`config.mk`:
```
export PLATFORM = ihp-sg13g2
export DESIGN_NAME = freq_div_gen
export DESIGN_NICKNAME = d
export VERILOG_FILES = /design/src/rtl/freq_div_pkg.sv /design/src/rtl/freq_div_cfg_shadow.sv /design/src/rtl/freq_div_gen.sv
export SDC_FILE = /design/constraint.sdc
export NUM_CORES = 1
export LEC_CHECK = 0
export BUFFER_PORTS_ARGS = -buffer_cell sg13g2_buf_4
export CAP_MARGIN = 25
export CELL_PAD_IN_SITES_DETAIL_PLACEMENT = 0
export CELL_PAD_IN_SITES_GLOBAL_PLACEMENT = 1
export CORE_ASPECT_RATIO = 0.9
export CORE_MARGIN = 20
export CORE_UTILIZATION = 53
export CTS_CLUSTER_SIZE = 4
export DETAILED_ROUTE_END_ITERATION = 16
export HOLD_SLACK_MARGIN = 0.06
export PLACE_DENSITY = 0.88
export SLEW_MARGIN = 20
export SYNTH_ARGS = -nofsm -noshare
export SYNTH_HDL_FRONTEND = slang
export SYNTH_HIERARCHICAL = 1
export SYNTH_SLANG_ARGS = --single-unit
export TNS_END_PERCENT = 50
```
`constraint.sdc`:
```
create_clock -name i_clk -period 4.75 [get_ports i_clk]
set_input_delay 0.95 -clock i_clk [delete_from_list [all_inputs] [get_ports i_clk]]
set_output_delay 0.95 -clock i_clk [all_outputs]
set_load 0.01 [all_outputs]
```
`src/rtl/freq_div_pkg.sv`:
```
// Shared constants and helpers for the freq_div_gen programmable divider.
package freq_div_pkg;

    localparam logic MODE_PULSE  = 1'b0;
    localparam logic MODE_SQUARE = 1'b1;

    // Widest divisor the helper below can handle.
    localparam int unsigned MAX_WIDTH = 64;

    // ceil(n/2) written so that n = all-ones cannot overflow.
    function automatic logic [MAX_WIDTH-1:0] ceil_half(input logic [MAX_WIDTH-1:0] n);
        return (n >> 1) + {{(MAX_WIDTH-1){1'b0}}, n[0]};
    endfunction

endpackage

```
`src/rtl/freq_div_cfg_shadow.sv`:
```
// Shadow configuration for freq_div_gen: capture, pending flag, apply at period
// boundary (or immediately when idle) and the acknowledge pulse.
module freq_div_cfg_shadow
    import freq_div_pkg::*;
#(
    parameter int unsigned WIDTH      = 32,
    parameter int unsigned DIV_RESET  = 1,
    parameter logic        MODE_RESET = MODE_PULSE
) (
    input  logic             i_clk,
    input  logic             i_rst_n,
    input  logic             i_enable,
    input  logic             i_tick,
    input  logic             i_config_div,
    input  logic [WIDTH-1:0] i_din_n,
    input  logic             i_mode_in,
    output logic             o_cfg_pending,
    output logic             o_cfg_ack,
    output logic [WIDTH-1:0] o_div_active,
    output logic             o_mode_active
);

    localparam logic [WIDTH-1:0] DIV_RST_RAW = WIDTH'(DIV_RESET);
    localparam logic [WIDTH-1:0] DIV_RST     = (DIV_RST_RAW == '0) ? WIDTH'(1) : DIV_RST_RAW;

    logic             r_pending;
    logic [WIDTH-1:0] r_sh_div;
    logic             r_sh_mode;
    logic [WIDTH-1:0] r_div;
    logic             r_mode;
    logic             w_apply;

    // A fresh capture always beats an apply in the same cycle.
    assign w_apply = r_pending & ~i_config_div & (~i_enable | i_tick);

    always_ff @(posedge i_clk or negedge i_rst_n) begin
        if (!i_rst_n) begin
            r_pending <= 1'b0;
            r_sh_div  <= '0;
            r_sh_mode <= MODE_PULSE;
            r_div     <= DIV_RST;
            r_mode    <= MODE_RESET;
        end else if (i_config_div) begin
            r_pending <= 1'b1;
            r_sh_div  <= (i_din_n == '0) ? WIDTH'(1) : i_din_n;
            r_sh_mode <= i_mode_in;
        end else if (w_apply) begin
            r_pending <= 1'b0;
            r_div     <= r_sh_div;
            r_mode    <= r_sh_mode;
        end
    end

    assign o_cfg_pending = r_pending;
    assign o_cfg_ack     = w_apply;
    assign o_div_active  = r_div;
    assign o_mode_active = r_mode;

endmodule

```
`src/rtl/freq_div_gen.sv`:
```
// Runtime-programmable clock divider producing a TICK enable and a registered CLK_OUT.
// Optional macro FREQ_DIV_TICK_COUNT_EN adds a 16-bit TICK counter output.
module freq_div_gen
    import freq_div_pkg::*;
#(
    parameter int unsigned WIDTH      = 32,
    parameter int unsigned DIV_RESET  = 1,
    parameter logic        MODE_RESET = MODE_PULSE
) (
    input  logic             i_clk,
    input  logic             i_rst_n,
    input  logic             i_enable,
    input  logic             i_config_div,
    input  logic [WIDTH-1:0] i_din_n,
    input  logic             i_mode_in,
    output logic             o_tick,
    output logic             o_clk_out,
    output logic             o_cfg_pending,
    output logic             o_cfg_ack,
    output logic [WIDTH-1:0] o_div_active
`ifdef FREQ_DIV_TICK_COUNT_EN
    ,
    output logic [15:0]      o_tick_count
`endif
);

    logic             w_en;
    logic             w_last;
    logic             w_tick;
    logic             w_ack;
    logic             w_mode;
    logic [WIDTH-1:0] w_div;
    logic [WIDTH-1:0] w_cnt_next;
    logic             w_clk_out_next;

    logic             r_armed;
    logic [WIDTH-1:0] r_cnt;
    logic             r_clk_out;

    freq_div_cfg_shadow #(
        .WIDTH      (WIDTH),
        .DIV_RESET  (DIV_RESET),
        .MODE_RESET (MODE_RESET)
    ) u_cfg_shadow (
        .i_clk         (i_clk),
        .i_rst_n       (i_rst_n),
        .i_enable      (w_en),
        .i_tick        (w_tick),
        .i_config_div  (i_config_div),
        .i_din_n       (i_din_n),
        .i_mode_in     (i_mode_in),
        .o_cfg_pending (o_cfg_pending),
        .o_cfg_ack     (w_ack),
        .o_div_active  (w_div),
        .o_mode_active (w_mode)
    );

    // Counting starts only once reset release has been seen at a clock edge.
    assign w_en   = i_enable & r_armed;
    assign w_last = (r_cnt == (w_div - WIDTH'(1)));
    assign w_tick = w_en & w_last;

    always_comb begin
        w_cnt_next     = '0;
        w_clk_out_next = 1'b0;
        if (w_en) begin
            if (!w_last) begin
                w_cnt_next = r_cnt + WIDTH'(1);
            end
            if (w_mode == MODE_SQUARE) begin
                w_clk_out_next = (MAX_WIDTH'(w_cnt_next) < ceil_half(MAX_WIDTH'(w_div)));
            end else begin
                w_clk_out_next = w_tick;
            end
        end
    end

    always_ff @(posedge i_clk or negedge i_rst_n) begin
        if (!i_rst_n) begin
            r_armed   <= 1'b0;
            r_cnt     <= '0;
            r_clk_out <= 1'b0;
        end else begin
            r_armed   <= 1'b1;
            r_cnt     <= w_cnt_next;
            r_clk_out <= w_clk_out_next;
        end
    end

`ifdef FREQ_DIV_TICK_COUNT_EN
    logic [15:0] r_tick_count;

    always_ff @(posedge i_clk or negedge i_rst_n) begin
        if (!i_rst_n) begin
            r_tick_count <= '0;
        end else if (w_ack) begin
            r_tick_count <= '0;
        end else if (w_tick) begin
            r_tick_count <= r_tick_count + 16'd1;
        end
    end

    assign o_tick_count = r_tick_count;
`endif

    assign o_tick       = w_tick;
    assign o_clk_out    = r_clk_out;
    assign o_cfg_ack    = w_ack;
    assign o_div_active = w_div;

endmodule

```
# Word-level counts from Yosys, hierarchy flattened
# Cells that the tools add are included.
# W data, S select, Z words.
[totals] output_inout_bits=36 ff_bits=101 input_bits=37 wordCells=31
[classes] add_sub_neg=3 bitwise_logic=7 reduce_logical=3 n_eq_ne=1 magnitude_cmp=1 mux=8
[op_table] op="$mux W32" count=4
[op_table] op="$add A31 B1 Y32" count=1
[op_table] op="$add A32 B1 Y32 const B" count=1
[op_table] op="$eq A32 B32 Y1" count=1
[op_table] op="$logic_not A32 Y1" count=1
[op_table] op="$lt A32 B32 Y1" count=1
[op_table] op="$sub A32 B1 Y32 const B" count=1
[op_table] op="$and A1 B1 Y1" count=4
[op_table] op="$mux W1" count=4
[op_table] op="$not A1 Y1" count=2
[op_table] op="$reduce_and A2 Y1" count=1
[op_table] op="$reduce_bool A2 Y1" count=1
[op_table] op="$or A1 B1 Y1" count=1

# Logic depth before layout (Yosys ltp)
# Gate-level depths: netlist of run 1.
[logic_depth] ltp_word=7 ltp_mapped=19 depth_no_buf=14

# Cells and area by module
# The synthesis of run 1 kept the hierarchy.
[by_module_without_submodules] mod="freq_div_gen" area_each_um2=10344.8 n_inst=1 cells_per_inst=900
[by_module_without_submodules] mod="freq_div_cfg_shadow" area_each_um2=4893.4 n_inst=1 cells_per_inst=161

# Worst setup path before layout of run 1
# No wires, ideal clock.
[synth_path] kind="register -> output" start="register u_cfg_shadow.r_div[6] (netlist: u_cfg_shadow/o_div_active[6])" end="output port o_cfg_ack" t_arrival_ns=2.241 path_slack_ns=1.559 stages_incl_launch_ff=17 required_ns=3.800 n_path_buf=5 path_cell_list="dfrbpq_1 -> buf_16 -> nor4_2 -> nand3_1 -> buf_4 -> nor3_1 -> mux2_1 -> a221oi_1 -> and4_1 -> and3_1 -> buf_4 -> and2_1 -> nand2b_1 -> nand3_1 -> buf_8 -> buf_16 -> inv_1"
[synth_between] elab_chain_cells=5
[synth_lines] element="start, declared" line_no="freq_div_cfg_shadow.sv:29" rtl="logic [WIDTH-1:0] r_div;"
[synth_lines] element="start signal, assigned" line_no="freq_div_cfg_shadow.sv:49" rtl="r_div <= r_sh_div;"
[synth_lines] element="$sub A32 B1 Y32" line_no="freq_div_gen.sv:60" rtl="assign w_last = (r_cnt == (w_div - WIDTH'(1)));"
[synth_lines] element="$eq A32 B32 Y1" line_no="freq_div_gen.sv:60"
[synth_lines] element="$and A1 B1 Y1" line_no="freq_div_gen.sv:61" rtl="assign w_tick = w_en & w_last;"
[synth_lines] element="net o_tick" line_no="freq_div_gen.sv:16" rtl="output logic o_tick,"
[synth_lines] element="$or A1 B1 Y1" line_no="freq_div_cfg_shadow.sv:34" rtl="assign w_apply = r_pending & ~i_config_div & (~i_enable | i_tick);"
[synth_lines] element="$and A1 B1 Y1" line_no="freq_div_cfg_shadow.sv:34"
[synth_lines] element="end, declared" line_no="freq_div_gen.sv:19" rtl="output logic o_cfg_ack,"
# The timed path passes the listed nets, and every way through them passes these cells.

# Final worst setup path of run 1
[layout_path] start="register u_cfg_shadow.r_div[7] (netlist: u_cfg_shadow/o_div_active[7])" end="output port o_cfg_ack"
[layout_between] elab_chain_cells=5
[layout_lines] element="$sub A32 B1 Y32" line_no="freq_div_gen.sv:60"
[layout_lines] element="$eq A32 B32 Y1" line_no="freq_div_gen.sv:60"
[layout_lines] element="$and A1 B1 Y1" line_no="freq_div_gen.sv:61"
[layout_lines] element="$or A1 B1 Y1" line_no="freq_div_cfg_shadow.sv:34"
[layout_lines] element="$and A1 B1 Y1" line_no="freq_div_cfg_shadow.sv:34"
# Every way passes these cells.

==> out/summary.txt, run 1 <==
DP Cell Count - 1115
Antenna Cells - 0
Cells after Synth - 1061
Worst slew pin tran - 0.5164 ns
Final WS setup - 1.048 ns
Yosys warning count - 4
Hold wc startpoint - u_cfg_shadow/r_sh_div[0]$_DFFE_PN0P_
Slowest cell on the critical path - nand3_1
Hold Buf Count CTS - 0
# port buffers - 72
Most frequent CP cell - nand3_1
Placer's final routability congestion estimate - 0.5565
Largest net degree at the start of global routing - 17
Synth top area share - 32.47%
Fillers - 1489
Vias per std cell - 6.803
Die area - 0.04394 mm²
Min Tclk post-route - 3.702 ns
Most frequent cells in the layout - 101 x dfrbpq_1, 86 x buf_1, 84 x nor2_1
Final #Nets - 1171
Top cells by area, synth - dfrbpq_1 32%, mux2_1 9.2%, xnor2_1 5.7%
Net count after synthesis - 1098
Crit path max fanout - 8
Main combinational cell family by area after synthesis - simple AND/OR/NAND/NOR gates
CTS tree - done
Clock slew at reported path FFs - 0.03 ns
I/O pin count - 73
Crit Path Class - register to output pin
Total Power - 2.768 mW
Final Util - 59.84%
Mux share of post-synthesis cell area - 9.168%
XOR/XNOR Fraction of Synth Area - 7.811%
Compound-Gate Fraction of Synth Area - 13.91%
Row count - 41
Status - finished, violations left
DR vias - 7776
Clock Tree Root - buf_8
Most used DFF post-synth - dfrbpq_1
Clk sinks - 101
Layout cell share with drive strength beyond 1 - 8.749%
R2r endpoint - o_clk_out$_DFF_PN0_
Drt first-iter violations - 428
Worst Path Required - 3.80 ns
CP Capture Type - output pin
RSZ-0062 raised after global routing - no
Hold depth - 1
Max frequency - 0.2701 GHz
Post-route cell area - 0.01656 mm²
Sequential fraction of the synthesis area - 32.47%
FF+latch count, synth - 101
Total track usage - 10.17%
Hold Path End - u_cfg_shadow/o_div_active[0]$_DFFE_PN1P_
CTS Buf Count - 17
Post-route DRC - 0
Relative slew slack - 79.40%
Fin Setup TNS - 0 ns
Library cells used by synthesis - 37
Leakage Power - 784.2 nW
Startpoint Class - register
CTS H-Tree Depth - 4
Hold Slack - 0.2753 ns
Fin. Hold Viols - 0
Number of iterations in the first detailed-routing pass - 4
Post-CTS setup buffers - 0
Max Cap Viol - 0
Peak supply drop - 5.081 mV
N_taps - 0
Post_cts resized - 0
Place WS - 1.425 ns
Pwr dens - 167.1 mW/mm²
Later-pin clock latency in the skew report - 0.30 ns
Area delta synth->final - 8.668%
Most common cell after layout, fill and taps aside - dfrbpq_1
DP Area - 0.01575 mm²
CP arrival - 2.75 ns
Syn avg cell area - 14.36 µm²
ANT nets after route - 0
Simple-Gate Fraction of Synth Area - 27.12%
Die width - 218.7 µm
Fin. max-slew vios - 0
Starting Density - 55.07%
Synth area leader - dfrbpq_1
Largest stage delay on the critical path - 0.36 ns
Cell area after synthesis - 0.01524 mm²
Worst R2R Path Depth - 14
R2r setup slk - 1.53 ns
Final period utilization - 77.94%
Final HPWL DP - 26860 µm
RR Startpoint - u_cfg_shadow/o_div_active[7]$_DFFE_PN0P_
Clock skew - 0.005312 ns
Number of global-route vias before repair - 7870
Pins over their fanout limit - 1
GR Overflow Total - 0
First-pass GRT wire length - 51910 µm
Worst Hold Class - register to register
Die Y - 200.9 µm
Violated checks - max-fanout violations
Clock Path Buffers - 2
Endpoints failing setup - 0
Antenna violations before repair - 0
WL per Instance - 29.22 µm
CORE AREA - 0.02767 mm²
Post-Layout Cell Count - 1143
Post-Route WL - 33400 µm
Critical-path cell list - nor4_2, nand3_1, nor3_1, mux2_1, a221oi_1, and4_1, and3_1, and2_1, nand2b_1, nand3_1, inv_1, buf_4
==> cell type report <==
| class | instances | area, µm² | area share [%] |
|---|---|---|---|
| clock buffers | 17 | 749.3 | 4.525 |
| flip-flops and latches | 101 | 4948 | 29.88 |
| repair buffers | 158 | 1669 | 10.08 |
| tie cells | 1 | 7.258 | 0.04383 |
| inverters | 50 | 284.9 | 1.720 |
| clock inverters | 11 | 59.88 | 0.3616 |
| multi-input cells | 805 | 8842 | 53.39 |
==> power breakdown <==
group	total, mW	internal [mW]	switching, mW
sequential	1.34	1.26	0.0824
combinational	0.645	0.290	0.354
clock	0.784	0.511	0.273
==> worst max path at each step <==
stage                                             start  slack [ns]         to
2_1_floorplan  u_cfg_shadow/o_div_active[6]$_DFFE_PN0P_        1.56  o_cfg_ack
3_3_place_gp   u_cfg_shadow/o_div_active[6]$_DFFE_PN0P_        1.56  o_cfg_ack
3_5_place_dp   u_cfg_shadow/o_div_active[7]$_DFFE_PN0P_        1.43  o_cfg_ack
4_1_cts        u_cfg_shadow/o_div_active[7]$_DFFE_PN0P_        1.10  o_cfg_ack
5_1_grt        u_cfg_shadow/o_div_active[7]$_DFFE_PN0P_        0.79  o_cfg_ack
6_report       u_cfg_shadow/o_div_active[7]$_DFFE_PN0P_        1.05  o_cfg_ack
==> cell usage after synthesis (11+ instances only) <==
library cell  instances
buf_4                16
mux2_1               77
o21ai_1              83
nand3_1              45
buf_1                66
and4_1               13
and3_1               20
nand2b_1             17
dfrbpq_1            101
a221oi_1             16
inv_1                49
a21o_1               18
and2_1               29
nor4_1               29
xnor2_1              60
nand4_1              33
nand2_1              66
nor2_1               84
a21oi_1              70
nand3b_1             16
buf_2                14
or2_1                14
xor2_1               22
a22oi_1              25
nor3_1               31
or3_1                11
==> worst max-delay path: cells and delay by family (launching register included) <==
| kind | cells | cell delay, ns |
|---|---|---|
| compound gates | 1 | 0.15 |
| buf+inv | 2 | 0.17 |
| flops | 1 | 0.26 |
| mux | 1 | 0.23 |
| simple gates | 8 | 1.66 |
==> sequential cells by signal, summed over array words and instances (netlist names) <==
| register | cells |
|---|---|
| u_cfg_shadow/o_div_active | 32 |
| u_cfg_shadow/o_cfg_pending | 1 |
| u_cfg_shadow/r_sh_mode | 1 |
| o_clk_out | 1 |
| u_cfg_shadow/o_mode_active | 1 |
| u_cfg_shadow/r_sh_div | 32 |
| r_cnt | 32 |
| r_armed | 1 |
==> layer usage <==
layer   routed length, µm  track usage, %
Metal5                  0               0
Metal4                807         0.02053
Metal3              17210           18.86
Metal2              15380           22.12
==> cells by family (layout without fill, tap and decap cells) <==
logic type	after synthesis	in the layout
AO/OA/AOI/OAI	212	212
XOR/XNOR	82	82
buffers and inverters	154	236
flip-flops	101	101
multiplexers	77	77
other	1	1
AND/OR/NAND/NOR	434	434
Note: power is estimated with default switching activity, not from simulation.
==> run 2, diff against run 1 <==
--- a/config.mk
+++ b/config.mk
@@ -5,17 +5,18 @@
 export SDC_FILE = /design/constraint.sdc
 export NUM_CORES = 1
 export LEC_CHECK = 0
+export ABC_AREA = 1
 export BUFFER_PORTS_ARGS = -buffer_cell sg13g2_buf_4
 export CAP_MARGIN = 25
 export CELL_PAD_IN_SITES_DETAIL_PLACEMENT = 0
 export CELL_PAD_IN_SITES_GLOBAL_PLACEMENT = 1
 export CORE_ASPECT_RATIO = 0.9
 export CORE_MARGIN = 20
-export CORE_UTILIZATION = 53
+export CORE_UTILIZATION = 46
 export CTS_CLUSTER_SIZE = 4
 export DETAILED_ROUTE_END_ITERATION = 16
 export HOLD_SLACK_MARGIN = 0.06
-export PLACE_DENSITY = 0.88
+export PLACE_DENSITY = 0.81
 export SLEW_MARGIN = 20
 export SYNTH_ARGS = -nofsm -noshare
 export SYNTH_HDL_FRONTEND = slang
==> constraint.sdc (replaced) <==
create_clock -name i_clk -period 3.61 [get_ports i_clk]
set_input_delay 0.722 -clock i_clk [delete_from_list [all_inputs] [get_ports i_clk]]
set_output_delay 0.722 -clock i_clk [all_outputs]
set_load 0.01 [all_outputs]
==> run 2 against run 1 <==
  * The run ends with max-fanout violations, negative setup slack unresolved
  * Total power grew 16%
  * Flip-flop and latch count is the same
  * Critical path depth grew 18
  * Via count shrank 23%
  * Utilization grew 0.31 points
==> out/summary.txt, run 2 <==
Vias per std cell - 5.122
Net count after synthesis - 943
Total Power - 3.223 mW
Die Y - 192.6 µm
Post-Route WL - 23410 µm
Fillers - 1453
Final HPWL DP - 19390 µm
Max frequency - 0.2550 GHz
Number of global-route vias before repair - 6247
Flop pwr share - 52.5%
Crit Path Class - register to output pin
Place WS - -0.1866 ns
Pwr dens - 215.1 mW/mm²
Die width - 209.6 µm
Clk pwr share - 31.4%
N_taps - 0
ANT nets after route - 0
Layout cell share with drive strength beyond 1 - 15.25%
Post-route DRC - 0
Switching Share - 21.37%
Synth top area share - 41.56%
Sequential fraction of the synthesis area - 41.56%
Library cells used by synthesis - 31
Most common cell after layout, fill and taps aside - nand2_1
Final period utilization - 108.6%
Relative slew slack - 90.17%
Synth area leader - dfrbpq_1
Hold Buf Count CTS - 0
Total track usage - 7.968%
Yosys warning count - 4
Endpoints failing setup - 3
Clock skew - 0.01281 ns
Worst Path Required - 2.89 ns
Final Util - 60.15%
Top cells by area, synth - dfrbpq_1 42%, nand2_1 13%, xnor2_1 7.9%
NetSw - 688.8 µW
Clock slew at reported path FFs - 0.03 ns
DP Area - 0.01394 mm²
Most frequent cells in the layout - 215 x nand2_1, 163 x buf_1, 140 x inv_1
Leakage Power - 688.5 nW
Final #Nets - 1202
Final WS setup - -0.3114 ns
CTS H-Tree Depth - 4
Fin. Hold Viols - 0
Slowest cell on the critical path - dfrbpq_2
CP arrival - 3.20 ns
I/O pin count - 73
CTS Buf Count - 17
# port buffers - 72
FF+latch count, synth - 101
Starting Density - 47.80%
CP Capture Type - output pin
CTS tree - done
Clk sinks - 101
Post-synth top cells - 217 x nand2_1, 131 x inv_1, 115 x nor2_1, 101 x dfrbpq_1, 76 x o21ai_1
Post-route cell area - 0.01498 mm²
Largest stage delay on the critical path - 0.18 ns
Die area - 0.04037 mm²
DR vias - 6013
Area delta synth->final - 25.83%
Worst Hold Class - register to register
RSZ-0062 raised after global routing - yes
Clock Path Buffers - 2
CORE AREA - 0.02491 mm²
Fin. max-slew vios - 0
Most used DFF post-synth - dfrbpq_1
Pins over their fanout limit - 1
Later-pin clock latency in the skew report - 0.30 ns
GR Overflow Total - 0
Status - finished, violations left
Worst slew pin tran - 0.2464 ns
Cells after Synth - 906
WL per Instance - 19.94 µm
Hold Slack - 0.2809 ns
Min Tclk post-route - 3.921 ns
Violated checks - max-fanout violations, negative setup slack
Antenna Cells - 0
Row count - 39
Drt first-iter violations - 180
Peak supply drop - 5.554 mV
Number of iterations in the first detailed-routing pass - 4
Power Internal - 2.533 mW
Antenna violations before repair - 0
Crit path max fanout - 3
Most common cell in the netlist - nand2_1
Placer's final routability congestion estimate - 0.5255
Startpoint Class - register
Cell area after synthesis - 0.01191 mm²
First-pass GRT wire length - 37440 µm
Max Cap Viol - 0
Most frequent CP cell - nor3_2
Largest net degree at the start of global routing - 17
Syn avg cell area - 13.14 µm²
Combinational power share - 16.1%
Clock Tree Root - buf_8
run 2: power groups by stage:
stage	registers (mW)	clock network, mW	logic [mW]
after CTS	1.69	1.03	0.520
after global routing	1.71	1.07	0.584
final	1.69	1.01	0.519
after detailed placement	1.71	0	0.513
after floorplan	1.70	0	0.274
after global placement	1.71	0	0.510
run 2: stage by stage:
step | TNS, ns | std cells
2_1_floorplan | -0.2755 | 906
3_3_place_gp | -0.3087 | 1133
3_5_place_dp | -0.4338 | 1133
4_1_cts | -0.8476 | 1171
5_1_grt | -1.802 | 1174
6_report | -0.6600 | 1174
run 2: area by class of cell:
type                    count  area (µm²)  area share [%]
flip-flops and latches    101        4950           33.04
clock inverters            11       59.88          0.3997
inverters                 139       782.0           5.220
tie cells                   1       7.258         0.04844
multi-input cells         644        5877           39.23
repair buffers            261        2556           17.06
clock buffers              17       749.3           5.002
run 2: logic make-up (layout without fill, tap and decap cells):
group | after synthesis | count (layout) | synth area share, %
AOI/OAI and AO/OA | 105 | 105 | 8.166
xor gates and xnor gates | 67 | 67 | 8.168
buffers and inverters | 160 | 428 | 9.464
DFF | 101 | 101 | 41.56
other | 1 | 1 | 0.06096
and+or+nand+nor | 472 | 472 | 32.58
run 2: final timing paths:
check                                                    startpoint                                  endpoint  slack (ns)  cells past startpoint
setup / recovery           u_cfg_shadow/o_div_active[0]$_DFFE_PN1P_                                    o_tick       -0.31                     30
hold / removal                 u_cfg_shadow/r_sh_div[0]$_DFFE_PN0P_  u_cfg_shadow/o_div_active[0]$_DFFE_PN1P_        0.28                      1
setup reg to reg           u_cfg_shadow/o_div_active[0]$_DFFE_PN1P_                       o_clk_out$_DFF_PN0_       -0.08                     36
hold reg to reg                u_cfg_shadow/r_sh_div[0]$_DFFE_PN0P_  u_cfg_shadow/o_div_active[0]$_DFFE_PN1P_        0.28                      1
max in group asynchronous                                   i_rst_n                        r_cnt[3]$_DFF_PN0_        2.18                      4
min in group asynchronous                                   i_rst_n  u_cfg_shadow/o_div_active[0]$_DFFE_PN1P_        0.65                      1
run 2: layer usage:
| metal | up-vias | GRT usage [%] | routed length, µm |
|---|---|---|---|
| Metal1 | 3431 | - | - |
| Metal2 | 2530 | 18.15 | 11910 |
| Metal3 | 50 | 14.16 | 11320 |
| Metal4 | 2 | 0 | 189 |
| Metal5 | - | 0 | 2 |
run 2: worst max-delay path: cells and delay by family (launching register included):
| family | cells | cell delay (ns) |
|---|---|---|
| buf+inv | 11 | 0.91 |
| flops | 1 | 0.18 |
| simple gates | 19 | 1.80 |
run 2: timing repair:
action | in CTS | in global routing
setup endpoints to repair | 11 | 34
setup buffers | 10 | 3
pin swaps | 6 | 4
resized for setup | 12 | 20
==> run 3, diff against run 2 <==
--- a/config.mk
+++ b/config.mk
@@ -5,18 +5,18 @@
 export SDC_FILE = /design/constraint.sdc
 export NUM_CORES = 1
 export LEC_CHECK = 0
-export ABC_AREA = 1
+export ABC_AREA = 0
 export BUFFER_PORTS_ARGS = -buffer_cell sg13g2_buf_4
 export CAP_MARGIN = 25
 export CELL_PAD_IN_SITES_DETAIL_PLACEMENT = 0
 export CELL_PAD_IN_SITES_GLOBAL_PLACEMENT = 1
 export CORE_ASPECT_RATIO = 0.9
 export CORE_MARGIN = 20
-export CORE_UTILIZATION = 46
+export CORE_UTILIZATION = 49
 export CTS_CLUSTER_SIZE = 4
 export DETAILED_ROUTE_END_ITERATION = 16
 export HOLD_SLACK_MARGIN = 0.06
-export PLACE_DENSITY = 0.81
+export PLACE_DENSITY = 0.82
 export SLEW_MARGIN = 20
 export SYNTH_ARGS = -nofsm -noshare
 export SYNTH_HDL_FRONTEND = slang
==> run 3 against run 2 <==
  * Worst setup slack improved by 0.57 ns
  * The run ends with max-fanout violations unresolved
  * Via count rose by 29%
  * Non-clock buffer count fell by 101
  * Combinational power rose by 63%
  * Sequential power rose by 4%
  * Critical path type unchanged
  * Hold slack barely moved
  * Register-to-register slack improved by 0.63 ns
  * Largest power group unchanged
==> out/summary.txt, run 3 (synthesized netlist as in run 1, its figures left out) <==
Status - finished, violations left
Violated checks - max-fanout violations
Critical-path cell list - inv_1, nor3_1, buf_1, nand2_2, nor3_1, mux2_1, a221oi_1, and4_1, and3_1, and2_1, nand2b_1, nand3_1, inv_1, buf_4
DR vias - 7755
Final period utilization - 92.73%
Crit-path leading delay family - simple AND/OR/NAND/NOR gates
Fin. Hold Viols - 0
Vias per std cell - 6.773
DP Area - 0.01575 mm²
Switching Share - 25.79%
Endpoints failing setup - 0
Number of global-route vias before repair - 7981
WL per Instance - 29.39 µm
Clock slew at reported path FFs - 0.03 ns
CP arrival - 2.63 ns
Die width - 225.9 µm
Most common cell after layout, fill and taps aside - dfrbpq_1
Later-pin clock latency in the skew report - 0.31 ns
Final HPWL DP - 26940 µm
Worst Path Required - 2.89 ns
Total Power - 3.651 mW
N_taps - 0
Die area - 0.04683 mm²
Pwr dens - 220.2 mW/mm²
CTS H-Tree Depth - 4
Clk sinks - 101
Clock skew - 0.01269 ns
CORE AREA - 0.03012 mm²
Post-route cell area - 0.01658 mm²
ANT nets after route - 0
Combinational power share - 23.1%
Largest net degree at the start of global routing - 17
Leakage Power - 933.7 nW
CTS tree - done
Hold Buf Count CTS - 0
Final #Nets - 1173
Clock Tree Root - buf_8
Number of iterations in the first detailed-routing pass - 4
Largest stage delay on the critical path - 0.24 ns
DR WL Metal3 - 17460 µm
CTS Buf Count - 17
Crit path max fanout - 8
Antenna violations before repair - 0
Starting Density - 50.60%
Clk pwr share - 28.6%
# port buffers - 72
Total track usage - 9.631%
Peak supply drop - 4.307 mV
Slowest cell on the critical path - nor3_1
Post-Route WL - 33650 µm
Flop pwr share - 48.2%
Most frequent cells in the layout - 101 x dfrbpq_1, 87 x buf_1, 84 x nor2_1
Power Internal - 2.708 mW
I/O pin count - 73
Max frequency - 0.2987 GHz
Startpoint Class - register
First-pass GRT wire length - 52450 µm
Post-route DRC - 0
CP Capture Type - output pin
Crit path buf inv count - 4
Antenna Cells - 0
Drt first-iter violations - 431
Wire length on Metal2 - 15190 µm
Min Tclk post-route - 3.348 ns
Relative slew slack - 80.89%
Placer's final routability congestion estimate - 0.5519
GR Overflow Total - 0
Worst Hold Class - register to register
NetSw - 941.6 µW
Row count - 43
Worst slew pin tran - 0.4791 ns
Fin. max-slew vios - 0
RSZ-0062 raised after global routing - no
DR WL Metal4 - 977 µm
Die Y - 207.3 µm
Area delta synth->final - 8.811%
Pins over their fanout limit - 1
Layout cell share with drive strength beyond 1 - 8.821%
Fin Setup TNS - 0 ns
Max Cap Viol - 0
Clock Path Buffers - 2
Crit Path Class - register to output pin
==> run 3: power groups by stage <==
| stage | clock network [mW] | logic [mW] | registers, mW |
|---|---|---|---|
| CTS | 1.05 | 0.840 | 1.76 |
| global placement | 0 | 0.833 | 1.77 |
| finish | 1.04 | 0.845 | 1.76 |
| detailed placement | 0 | 0.835 | 1.78 |
| global route | 1.09 | 0.925 | 1.78 |
| floorplan | 0 | 0.596 | 1.73 |
==> run 3: per-stage QoR <==
stage | setup WS [ns] | std cells | hold slack, ns | utilization (%)
floorplan | 0.6472 | 1061 | 0.2567 | -
global placement | 0.6708 | 1115 | 0.2724 | 52.30
detailed placement | 0.5678 | 1115 | 0.2790 | 52.30
CTS | 0.2299 | 1143 | 0.2854 | 54.99
global route | 0.02468 | 1145 | 0.2982 | 55.06
finish | 0.2625 | 1145 | 0.2806 | 55.06
==> run 3: final timing paths <==
| kind | from | to | slack, ns | cells past startpoint |
|---|---|---|---|---|
| min in group asynchronous | i_rst_n | u_cfg_shadow/r_sh_div[3]$_DFFE_PN0P_ | 0.62 | 1 |
| setup reg to reg | u_cfg_shadow/o_div_active[0]$_DFFE_PN1P_ | u_cfg_shadow/o_div_active[23]$_DFFE_PN0P_ | 0.55 | 16 |
| hold reg to reg | u_cfg_shadow/r_sh_div[0]$_DFFE_PN0P_ | u_cfg_shadow/o_div_active[0]$_DFFE_PN1P_ | 0.28 | 1 |
| setup / recovery | u_cfg_shadow/o_div_active[0]$_DFFE_PN1P_ | o_cfg_ack | 0.26 | 14 |
| hold / removal | u_cfg_shadow/r_sh_div[0]$_DFFE_PN0P_ | u_cfg_shadow/o_div_active[0]$_DFFE_PN1P_ | 0.28 | 1 |
| max in group asynchronous | i_rst_n | u_cfg_shadow/o_div_active[14]$_DFFE_PN0P_ | 2.07 | 5 |
==> run 3: cell type report <==
| cell class | instances | area [µm²] |
|---|---|---|
| Tie cell | 1 | 7.258 |
| Timing Repair Buffer | 160 | 1691 |
| Clock buffer | 17 | 749.3 |
| Multi-Input combinational cell | 805 | 8842 |
| Inverter | 50 | 284.9 |
| Sequential cell | 101 | 4948 |
| Clock inverter | 11 | 59.88 |
| Fill cell | 1711 | 13530 |
==> run 3: repair_timing <==
item | 4_1_cts | 5_1_grt
setup buffers | 0 | 2
gates resized for setup | 0 | 0
setup endpoints to repair | 0 | 1
==> run 3: per-layer routing <==
metal	global-route usage, %	vias to the layer above	share of wire [%]
Metal3	17.78	169	52
Metal4	0.1335	2	2.9
Metal5	0	-	0.059
Metal2	20.91	3628	45
Metal1	-	3956	-
